==> src/rtl/rv32i_mem_stage_if.sv <==
// Data-memory bus between the MEM stage and the data memory:
// req/gnt for the address phase, rvalid/rdata for the response.
interface rv32i_mem_stage_if #(
  parameter int XLEN = 32,
  parameter int BE_W = XLEN / 8
);
  logic            dmem_req;
  logic            dmem_we;
  logic [XLEN-1:0] dmem_addr;
  logic [XLEN-1:0] dmem_wdata;
  logic [BE_W-1:0] dmem_be;
  logic            dmem_gnt;
  logic            dmem_rvalid;
  logic [XLEN-1:0] dmem_rdata;

  modport master (
    output dmem_req, dmem_we, dmem_addr,
    output dmem_wdata, dmem_be,
    input  dmem_gnt, dmem_rvalid, dmem_rdata
  );

  modport slave (
    input  dmem_req, dmem_we, dmem_addr,
    input  dmem_wdata, dmem_be,
    output dmem_gnt, dmem_rvalid, dmem_rdata
  );
endinterface

==> src/rtl/rv32i_mem_stage.sv <==
// MEM pipeline stage: data loads/stores over a req/gnt/rvalid
// bus, load extraction, stall generation and the MEM/WB register.
module rv32i_mem_stage #(
  parameter int XLEN  = 32,
  parameter int REG_W = 5,
  parameter int BE_W  = XLEN / 8
) (
  input  logic             clk,
  input  logic             reset,
  input  logic             valid_in,
  input  logic             flush,
  input  logic [31:0]      pc_in,
  input  logic [31:0]      iw_in,
  input  logic [XLEN-1:0]  alu_in,
  input  logic [XLEN-1:0]  rs2_in,
  input  logic             wb_en_in,
  input  logic [REG_W-1:0] wb_reg_in,
  output logic             stall_out,
  rv32i_mem_stage_if.master dmem,
  output logic             valid_out,
  output logic             wb_en_out,
  output logic [31:0]      pc_out,
  output logic [31:0]      iw_out,
  output logic [XLEN-1:0]  alu_out,
  output logic [REG_W-1:0] wb_reg_out,
  output logic             mem_err,
  output logic             df_mem_enable,
  output logic [REG_W-1:0] df_mem_reg,
  output logic [XLEN-1:0] df_mem_data
);
  localparam int OW = $clog2(BE_W);

  typedef enum logic [1:0] {
    IDLE, WAIT_GNT, WAIT_RSP
  } state_t;

  state_t r_state, w_nxt;

  logic             r_valid, r_wben_o, r_err, r_kill, r_wben;
  logic [31:0]      r_pc_o, r_iw_o, r_pc, r_iw;
  logic [XLEN-1:0]  r_alu;
  logic [REG_W-1:0] r_reg_o, r_reg;
  logic [2:0]       r_f3;
  logic [OW-1:0]    r_off;

  logic [2:0]       w_f3;
  logic [OW-1:0]    w_off;
  logic             w_ld, w_st, w_mem, w_ill, w_mis;
  logic             w_err, w_go;
  logic [XLEN-1:0]  w_sh, w_ldv;
  logic             w_v, w_we, w_e;
  logic [31:0]      w_pc, w_iw;
  logic [XLEN-1:0]  w_alu;
  logic [REG_W-1:0] w_reg;

  assign w_f3  = iw_in[14:12];
  assign w_off = alu_in[OW-1:0];
  assign w_ld  = valid_in && (iw_in[6:0] == 7'b0000011);
  assign w_st  = valid_in && (iw_in[6:0] == 7'b0100011);
  assign w_mem = w_ld || w_st;

  always_comb begin
    w_ill = 1'b0;
    case (w_f3)
      3'b000, 3'b001, 3'b010: w_ill = 1'b0;
      3'b011:                 w_ill = (XLEN != 64);
      3'b100, 3'b101:         w_ill = w_st;
      3'b110:                 w_ill = w_st || (XLEN != 64);
      default:                w_ill = 1'b1;
    endcase
  end

  assign w_mis = (w_off & OW'((4'd1 << w_f3[1:0]) - 4'd1)) != '0;
  assign w_err = w_mem && (w_ill || w_mis);
  assign w_go  = w_mem && !w_ill && !w_mis && !flush;

  assign dmem.dmem_addr = {alu_in[XLEN-1:OW], {OW{1'b0}}};
  assign dmem.dmem_we   = w_st;

  always_comb begin
    dmem.dmem_wdata = rs2_in;
    dmem.dmem_be    = '1;
    case (w_f3[1:0])
      2'b00: begin
        dmem.dmem_wdata = {BE_W{rs2_in[7:0]}};
        dmem.dmem_be    = BE_W'(1) << w_off;
      end
      2'b01: begin
        dmem.dmem_wdata = {(BE_W/2){rs2_in[15:0]}};
        dmem.dmem_be    = BE_W'(3) << w_off;
      end
      2'b10: begin
        dmem.dmem_wdata = {(BE_W/4){rs2_in[31:0]}};
        dmem.dmem_be    = BE_W'(15) << w_off;
      end
      default: begin
        dmem.dmem_wdata = rs2_in;
        dmem.dmem_be    = '1;
      end
    endcase
  end

  always_comb begin
    w_nxt         = r_state;
    dmem.dmem_req = 1'b0;
    stall_out     = 1'b0;
    unique case (r_state)
      WAIT_RSP: begin
        stall_out = !dmem.dmem_rvalid;
        if (dmem.dmem_rvalid) w_nxt = IDLE;
      end
      default: begin
        w_nxt = IDLE;
        if (w_go) begin
          dmem.dmem_req = 1'b1;
          if (!dmem.dmem_gnt) begin
            w_nxt     = WAIT_GNT;
            stall_out = 1'b1;
          end else if (w_ld) begin
            w_nxt     = WAIT_RSP;
            stall_out = 1'b1;
          end
        end
      end
    endcase
  end

  assign w_sh = dmem.dmem_rdata >> {r_off, 3'b000};

  always_comb begin
    w_ldv = w_sh;
    case (r_f3)
      3'b000:  w_ldv = XLEN'($signed(w_sh[7:0]));
      3'b001:  w_ldv = XLEN'($signed(w_sh[15:0]));
      3'b010:  w_ldv = XLEN'($signed(w_sh[31:0]));
      3'b100:  w_ldv = XLEN'(w_sh[7:0]);
      3'b101:  w_ldv = XLEN'(w_sh[15:0]);
      3'b110:  w_ldv = XLEN'(w_sh[31:0]);
      default: w_ldv = w_sh;
    endcase
  end

  // Load in flight uses the copy captured at grant time.
  always_comb begin
    w_pc  = pc_in;
    w_iw  = iw_in;
    w_alu = alu_in;
    w_reg = wb_reg_in;
    w_v   = valid_in && !flush;
    w_we  = wb_en_in && valid_in && !flush;
    w_e   = 1'b0;
    if (r_state == WAIT_RSP) begin
      w_pc  = r_pc;
      w_iw  = r_iw;
      w_alu = w_ldv;
      w_reg = r_reg;
      w_v   = dmem.dmem_rvalid && !r_kill && !flush;
      w_we  = w_v && r_wben;
    end else if (w_mem && !flush) begin
      if (w_err) begin
        w_we = 1'b0;
        w_e  = 1'b1;
      end else if (!(w_st && dmem.dmem_gnt)) begin
        w_v  = 1'b0;
        w_we = 1'b0;
      end
    end
  end

  always_ff @(posedge clk) begin
    if (reset) begin
      r_state  <= IDLE;
      r_valid  <= 1'b0;
      r_wben_o <= 1'b0;
      r_pc_o   <= '0;
      r_iw_o   <= '0;
      r_alu    <= '0;
      r_reg_o  <= '0;
      r_err    <= 1'b0;
      r_kill   <= 1'b0;
      r_wben   <= 1'b0;
      r_pc     <= '0;
      r_iw     <= '0;
      r_reg    <= '0;
      r_f3     <= '0;
      r_off    <= '0;
    end else begin
      r_state  <= w_nxt;
      r_valid  <= w_v;
      r_wben_o <= w_we;
      r_pc_o   <= w_pc;
      r_iw_o   <= w_iw;
      r_alu    <= w_alu;
      r_reg_o  <= w_reg;
      r_err    <= w_e;
      if (r_state != WAIT_RSP && w_nxt == WAIT_RSP) begin
        r_kill <= 1'b0;
        r_wben <= wb_en_in;
        r_pc   <= pc_in;
        r_iw   <= iw_in;
        r_reg  <= wb_reg_in;
        r_f3   <= w_f3;
        r_off  <= w_off;
      end else if (r_state == WAIT_RSP && flush) begin
        r_kill <= 1'b1;
      end
    end
  end

  assign valid_out     = r_valid;
  assign wb_en_out     = r_wben_o;
  assign pc_out        = r_pc_o;
  assign iw_out        = r_iw_o;
  assign alu_out       = r_alu;
  assign wb_reg_out    = r_reg_o;
  assign mem_err       = r_err;
  assign df_mem_enable = r_wben_o;
  assign df_mem_reg    = r_reg_o;
  assign df_mem_data   = r_alu;
endmodule
==> src/flat_wrapper.sv <==
// flat-port wrapper written by rule: the top's interface ports become plain ports
module rv32i_mem_stage_flat 
#(
  parameter int XLEN  = 32,
  parameter int REG_W = 5,
  parameter int BE_W  = XLEN / 8
)
  (clk, reset, valid_in, flush, pc_in, iw_in, alu_in, rs2_in, wb_en_in, wb_reg_in, stall_out, valid_out, wb_en_out, pc_out, iw_out, alu_out, wb_reg_out, mem_err, df_mem_enable, df_mem_reg, df_mem_data, dmem_dmem_req, dmem_dmem_we, dmem_dmem_addr, dmem_dmem_wdata, dmem_dmem_be, dmem_dmem_gnt, dmem_dmem_rvalid, dmem_dmem_rdata);
  rv32i_mem_stage_if #(.XLEN(XLEN), .BE_W(BE_W)) dmem_i ();
  input  logic clk;
  input  logic reset;
  input  logic valid_in;
  input  logic flush;
  input  logic [31:0] pc_in;
  input  logic [31:0] iw_in;
  input  logic [XLEN-1:0] alu_in;
  input  logic [XLEN-1:0] rs2_in;
  input  logic wb_en_in;
  input  logic [REG_W-1:0] wb_reg_in;
  output logic stall_out;
  output logic valid_out;
  output logic wb_en_out;
  output logic [31:0] pc_out;
  output logic [31:0] iw_out;
  output logic [XLEN-1:0] alu_out;
  output logic [REG_W-1:0] wb_reg_out;
  output logic mem_err;
  output logic df_mem_enable;
  output logic [REG_W-1:0] df_mem_reg;
  output logic [XLEN-1:0] df_mem_data;
  output wire logic [$bits(dmem_i.dmem_req)-1:0] dmem_dmem_req;
  output wire logic [$bits(dmem_i.dmem_we)-1:0] dmem_dmem_we;
  output wire logic [$bits(dmem_i.dmem_addr)-1:0] dmem_dmem_addr;
  output wire logic [$bits(dmem_i.dmem_wdata)-1:0] dmem_dmem_wdata;
  output wire logic [$bits(dmem_i.dmem_be)-1:0] dmem_dmem_be;
  input wire logic [$bits(dmem_i.dmem_gnt)-1:0] dmem_dmem_gnt;
  input wire logic [$bits(dmem_i.dmem_rvalid)-1:0] dmem_dmem_rvalid;
  input wire logic [$bits(dmem_i.dmem_rdata)-1:0] dmem_dmem_rdata;
  assign dmem_dmem_req = dmem_i.dmem_req;
  assign dmem_dmem_we = dmem_i.dmem_we;
  assign dmem_dmem_addr = dmem_i.dmem_addr;
  assign dmem_dmem_wdata = dmem_i.dmem_wdata;
  assign dmem_dmem_be = dmem_i.dmem_be;
  assign dmem_i.dmem_gnt = dmem_dmem_gnt;
  assign dmem_i.dmem_rvalid = dmem_dmem_rvalid;
  assign dmem_i.dmem_rdata = dmem_dmem_rdata;
  rv32i_mem_stage #(.XLEN(XLEN), .REG_W(REG_W), .BE_W(BE_W)) u_core (.clk(clk), .reset(reset), .valid_in(valid_in), .flush(flush), .pc_in(pc_in), .iw_in(iw_in), .alu_in(alu_in), .rs2_in(rs2_in), .wb_en_in(wb_en_in), .wb_reg_in(wb_reg_in), .stall_out(stall_out), .dmem(dmem_i), .valid_out(valid_out), .wb_en_out(wb_en_out), .pc_out(pc_out), .iw_out(iw_out), .alu_out(alu_out), .wb_reg_out(wb_reg_out), .mem_err(mem_err), .df_mem_enable(df_mem_enable), .df_mem_reg(df_mem_reg), .df_mem_data(df_mem_data));
endmodule
==> config.mk <==
export PLATFORM = ihp-sg13g2
export DESIGN_NAME = rv32i_mem_stage_flat
export DESIGN_NICKNAME = d
export VERILOG_FILES = /design/src/rtl/rv32i_mem_stage_if.sv /design/src/rtl/rv32i_mem_stage.sv /design/src/flat_wrapper.sv
export SDC_FILE = /design/constraint.sdc
export NUM_CORES = 1
export LEC_CHECK = 0
export BUFFER_PORTS_ARGS = -buffer_cell sg13g2_buf_4
export CORE_MARGIN = 22
export CORE_UTILIZATION = 40
export DETAILED_ROUTE_END_ITERATION = 10
export PLACE_DENSITY = 0.77
export SYNTH_ARGS = -nofsm -noshare
export SYNTH_HDL_FRONTEND = slang
export SYNTH_SLANG_ARGS = --single-unit
==> constraint.sdc <==
create_clock -name clk -period 3.38 [get_ports clk]
set_clock_uncertainty 0.05 [all_clocks]
set_input_delay 0.338 -clock clk [delete_from_list [all_inputs] [get_ports clk]]
set_output_delay 0.338 -clock clk [all_outputs]
set_load 0.05 [all_outputs]
==> flow_summary.ini, run 1 <==
[finish]
area_growth_syn_to_layout_pct = 44.5
layout_commonest_cell = buf_4
n_antenna_cell = 0
layout.nets = 1764
layout_common_cells = buf_4 (382), dfrbpq_1 (179), tiehi (179), nand2_1 (176), nor2b_1 (138)
fin_util_pct = 58.8
fin_cells = 1603
finish.instance_area_sq_um = 24800
fillCellCount = 2192
regArea_sq_um = 8770
drive_gt1_share_pct = 27.3
multi_input_area_sq_um = 6720

[worst_setup_path]
reg2reg_slack_ns = 1.57
start_kind = input port
crit_required_ns = 3.58
worstSetupPathType = in2reg
cp-end-kind = flip-flop
crit_path_top_delay_cell = and4_2
reg2reg_from = u_core.r_state[1]
worstPathCellList = buf_4 > or2_1 > nor4_2 > and4_2 > buf_1 > buf_1 > buf_1 > mux2_1
critPathArrivalTime_ns = 2.08
crit_top_cell = buf_1
crit_fanout = 8
r2r_cells = 9
max_stage_delay_ns = 0.35
r2r_end = u_core.iw_out[22]

[clock_network]
clockBufferDepth = 3
cts_setup_buffers = 0
path_clk_slew_ns = 0.03
tritoncts = built
cts_max_level = 5
clock-sinks = 179
root_buffer = buf_8
cts_resized = 0
ctsHoldBuffers = 0
clk_latency_ns = 0.37
cts_buffers = 49

[route]
drcViolationCount = 0
viasPerCell = 5.17
num_vias = 8282
wl_per_cell_um = 28.1
drtPass1Iterations = 4
first_iter_violations = 409
antenna_left = 0
wl_um = 45000

[die]
die_height_um = 251
tap_cells = 0
core_sq_um = 42200
die_area_sq_um = 63200
die_w_um = 251
io_pins = 385
initial_core_util_pct = 40.7
num_rows = 54

[global_route]
antenna_found_initial = 0
grt_pass1_vias = 8737
gr-total-overflow = 0
grt_usage_pct = 9.29
grt_first_pass_wirelength_um = 65600
grt_max_degree = 17

[sta]
period_needed_ns = 1.88
setup_tns_ns = 0
drv_fanout = 1
worstMarginPinSlew_ns = 0.496
hold_viol = 0
fin_hold_ws_ns = 0.0751
drv_slew = 0
rsz0062_at_grt = no
setup_ws_ns = 1.50
slew_headroom_pct = 80.2
setup_viol = 0
fin_crit_sh_pct = 55.7
fmax_ghz = 0.531

[power_and_ir_drop]
power_density_nw_per_um2 = 231
leakage_nw = 1290
ir_drop_mv = 3.45
p_total_mw = 5.75

[placement]
dpl-instance-area_sq_um = 23300
io_buffers = 382
pre_cts_slack_ns = 1.11
hpwlAfterDp_um = 38100
place.gp.congestion = 0.586
place_inst = 1541

[synthesis]
synth_top_area_cell = dfrbpq_1
ys_seq_elements = 179
yosysTopAreaCellShare_pct = 51.0
synth_area_per_cell_sq_um = 16.6
synth.area.top_cells = dfrbpq_1 (51%), mux2_1 (9.5%), nand2_1 (7.4%)
yosysSeqAreaShare_pct = 51.0
yosys_warnings = 1
synth_area_sq_um = 17200
ys_types = 31
syn_inst = 1038

[flow_run]
cap_violations = 0

[run_status]
status = finished with violations
violations = fanout limit

[hold_path]
hold_depth = 2
holdPathEnd = u_core.r_state[0]
worstHoldStart = dmem_dmem_gnt
hp-class = in2reg
[final cells by class]
cell class                      instances  area share, %
Clock inverter                         13          0.285
Timing Repair Buffer                  481           25.2
Sequential cell                       179           35.3
Tie cell                              181           5.29
Clock buffer                           49           6.05
Multi-Input combinational cell        663           27.0
Inverter                               37          0.811
[cells by family (layout without fill, tap and decap cells)]
logic type | count (synthesis) | count (layout) | synth area share (%)
DFF | 179 | 179 | 51.0
AOI/OAI and AO/OA | 157 | 157 | 9.22
other | 2 | 181 | 0.0844
buffers and inverters | 194 | 580 | 9.86
and+or+nand+nor | 414 | 414 | 20.0
muxes | 92 | 92 | 9.83
[report_power, final]
group          total (mW)  internal [mW]  switching (mW)
clock                2.11           1.42           0.698
combinational       0.690          0.282           0.408
sequential           2.94           2.93          0.0183
[cell usage after synthesis]
| cell type | instances |
|---|---|
| nand3_1 | 20 |
| or2_1 | 18 |
| a221oi_1 | 24 |
| buf_1 | 137 |
| nand2b_1 | 24 |
| tiehi | 1 |
| nor2_2 | 1 |
| nand2_1 | 176 |
| nand4_1 | 2 |
| tielo | 1 |
| mux2_2 | 1 |
| a21o_1 | 3 |
| nor2_1 | 16 |
| mux2_1 | 90 |
| a21oi_2 | 1 |
| and4_2 | 1 |
| nor4_1 | 3 |
| and2_1 | 4 |
| nor2b_1 | 138 |
| dfrbpq_1 | 179 |
| buf_8 | 2 |
| nand3b_1 | 1 |
| buf_2 | 10 |
| buf_16 | 8 |
| mux4_1 | 1 |
| nor4_2 | 1 |
| a22oi_1 | 8 |
| nor3_1 | 9 |
| inv_1 | 37 |
| o21ai_1 | 14 |
| a21oi_1 | 107 |
[worst max-delay path, delay by kind of cell]
family,cells,cell delay (ns)
buf+inv,4,0.74
mux,1,0.21
simple gates,3,0.79
[worst max path at each step]
| stage | start | to | slack, ns |
|---|---|---|---|
| 2_1_floorplan | alu_in[0] | stall_out | 1.72 |
| 3_3_place_gp | iw_in[3] | u_core.r_reg[0] | 1.17 |
| 3_5_place_dp | iw_in[3] | u_core.r_iw[26] | 1.11 |
| 4_1_cts | iw_in[3] | u_core.r_iw[26] | 1.49 |
| 5_1_grt | u_core.r_state[1] | u_core.iw_out[29] | 1.37 |
| 6_report | iw_in[3] | u_core.r_iw[26] | 1.50 |
[metal layers]
metal   vias to the layer above  GRT usage (%)  wire [um]
Metal5                        -              0          0
Metal1                     4421              -          -
Metal4                        0          0.189       1200
Metal3                      156           14.5      20100
Metal2                     3705           23.4      23700
Power figures use the tool's default switching activity.
==> run 2, diff against run 1 <==
Settings changed: PLACE_DENSITY 0.77 to 0.79.
Clock period 3.38 ns to 1.5 ns, I/O delays scaled along.
==> flow_summary.ini, run 2 (synthesis gave the netlist of run 1 again) <==
[run_status]
violations = fanout limit
status = finished with violations

[worst_setup_path]
start_kind = input port
reg2reg_slack_ns = 0.10
crit_required_ns = 1.30
crit_fanout = 6
critPathArrivalTime_ns = 1.27
r2r_cells = 6
reg2reg_from = u_core.r_f3[0]
r2r_end = u_core.alu_out[28]
cp-end-kind = primary output
worstSetupPathType = in2out

[sta]
setup_viol = 0
drv_fanout = 1
period_needed_ns = 1.47
drv_slew = 0
slew_headroom_pct = 89.6
fmax_ghz = 0.679
fin_crit_sh_pct = 98.2
setup_ws_ns = 0.0272
hold_viol = 0
worstMarginPinSlew_ns = 0.260

[die]
die_area_sq_um = 63200
initial_core_util_pct = 40.7
io_pins = 385
die_w_um = 251
core_sq_um = 42200
die_height_um = 251
num_rows = 54
tap_cells = 0

[placement]
dpl-instance-area_sq_um = 23600
pre_cts_slack_ns = 0.0524
io_buffers = 382
place_inst = 1564
hpwlAfterDp_um = 39000
place.gp.congestion = 0.582

[global_route]
grt_max_degree = 17
grt_usage_pct = 10.2
antenna_found_initial = 0
gr-total-overflow = 0
grt_pass1_vias = 9367
grt_first_pass_wirelength_um = 72100

[route]
antenna_left = 0
num_vias = 9023
wl_per_cell_um = 28.5
viasPerCell = 5.18
drtPass1Iterations = 4
first_iter_violations = 469
wl_um = 49700
drcViolationCount = 0

[clock_network]
root_buffer = buf_8
cts_buffers = 49
path_clk_slew_ns = 0.03
clk_latency_ns = 0.37
tritoncts = built
cts_max_level = 5
clockBufferDepth = 3
clock-sinks = 179

[finish]
n_antenna_cell = 0
layout.nets = 1904
finish.instance_area_sq_um = 27100
layout_commonest_cell = buf_4
fillCellCount = 2031
layout_common_cells = buf_4 (387), tiehi (179), dfrbpq_1 (178), nand2_1 (176), nor2b_1 (137)
area_growth_syn_to_layout_pct = 57.4
drive_gt1_share_pct = 26.4
fin_cells = 1743
fin_util_pct = 64.1

[power_and_ir_drop]
p_seq_share_pct = 50.3
pwr-share-clk_pct = 36.2
ir_drop_mv = 24.7
intPower_mw = 10.6
power_density_nw_per_um2 = 487
p_sw_mw = 2.61
swShare_pct = 19.8
leakage_nw = 1210
p_comb_share_pct = 13.5

[flow_run]
cap_violations = 0

[hold_path]
hp-class = in2reg
hold_depth = 3
holdPathEnd = u_core.r_wben
worstHoldStart = reset
## run 2: cell count changes in the layout (fill, tap and decap cells not counted), moves of 5 or more
cell,before,now
buf_1,97,105
buf_2,2,8
buf_4,382,387
buf_8,33,41
dlygate4sd3_1,0,113
## run 2: worst max-delay path by stage
stage / slack, ns / from / to
2_1_floorplan: 0.22 / alu_in[0] / stall_out
3_3_place_gp: 0.09 / alu_in[0] / u_core.r_reg[3]
4_1_cts: 0.02 / u_core.r_f3[0] / u_core.alu_out[24]
3_5_place_dp: 0.05 / alu_in[0] / u_core.r_pc[4]
6_report: 0.03 / iw_in[5] / stall_out
5_1_grt: -0.007 / iw_in[5] / stall_out
## run 2: critical path, stage by stage
cell	delay, ns
dlygate4sd3_1	0.37
buf_4	0.10
nand2_1	0.04
a21o_1	0.15
nand3_1	0.15
o21ai_1	0.14
buf_4	0.16
## run 2: timing repair
item	CTS	global route
hold endpoints to repair	165	1
setup buffers	0	4
resized for setup	0	5
hold buffers	113	1
endpoints found under the setup margin	0	3
## run 2: through the flow
step	TNS, ns	hold WS [ns]	power, mW
final	0	0.0209	13.2
after floorplan	0	0.159	7.52
after detailed placement	0	0.218	8.25
after global placement	0	0.218	8.23
after CTS	0	0.000924	13.2
after global routing	-0.00654	0.00253	13.6
## run 2: area by class of cell
cell class / count / area (sq um) / area share (%)
Tie cell: 181 / 1310 / 4.85
Clock buffer: 49 / 1500 / 5.56
Sequential cell: 179 / 8770 / 32.4
Inverter: 37 / 201 / 0.744
Timing Repair Buffer: 621 / 8490 / 31.3
Multi-Input combinational cell: 663 / 6730 / 24.8
Clock inverter: 13 / 70.8 / 0.261
## run 2: routing by layer
metal / vias to the layer above / wire (um) / track usage (%)
Metal3: 215 / 21300 / 15.2
Metal4: 0 / 1570 / 0.400
Metal5: - / 0 / 0
Metal2: 4112 / 26800 / 26.6
Metal1: 4696 / - / -
## run 2: power by group through the flow
stage | Combinational, mW | Sequential, mW | Clock, mW
global placement | 1.54 | 6.68 | 0
detailed placement | 1.56 | 6.69 | 0
global route | 1.88 | 6.64 | 5.06
finish | 1.78 | 6.64 | 4.77
CTS | 1.76 | 6.63 | 4.84
floorplan | 0.621 | 6.90 | 0
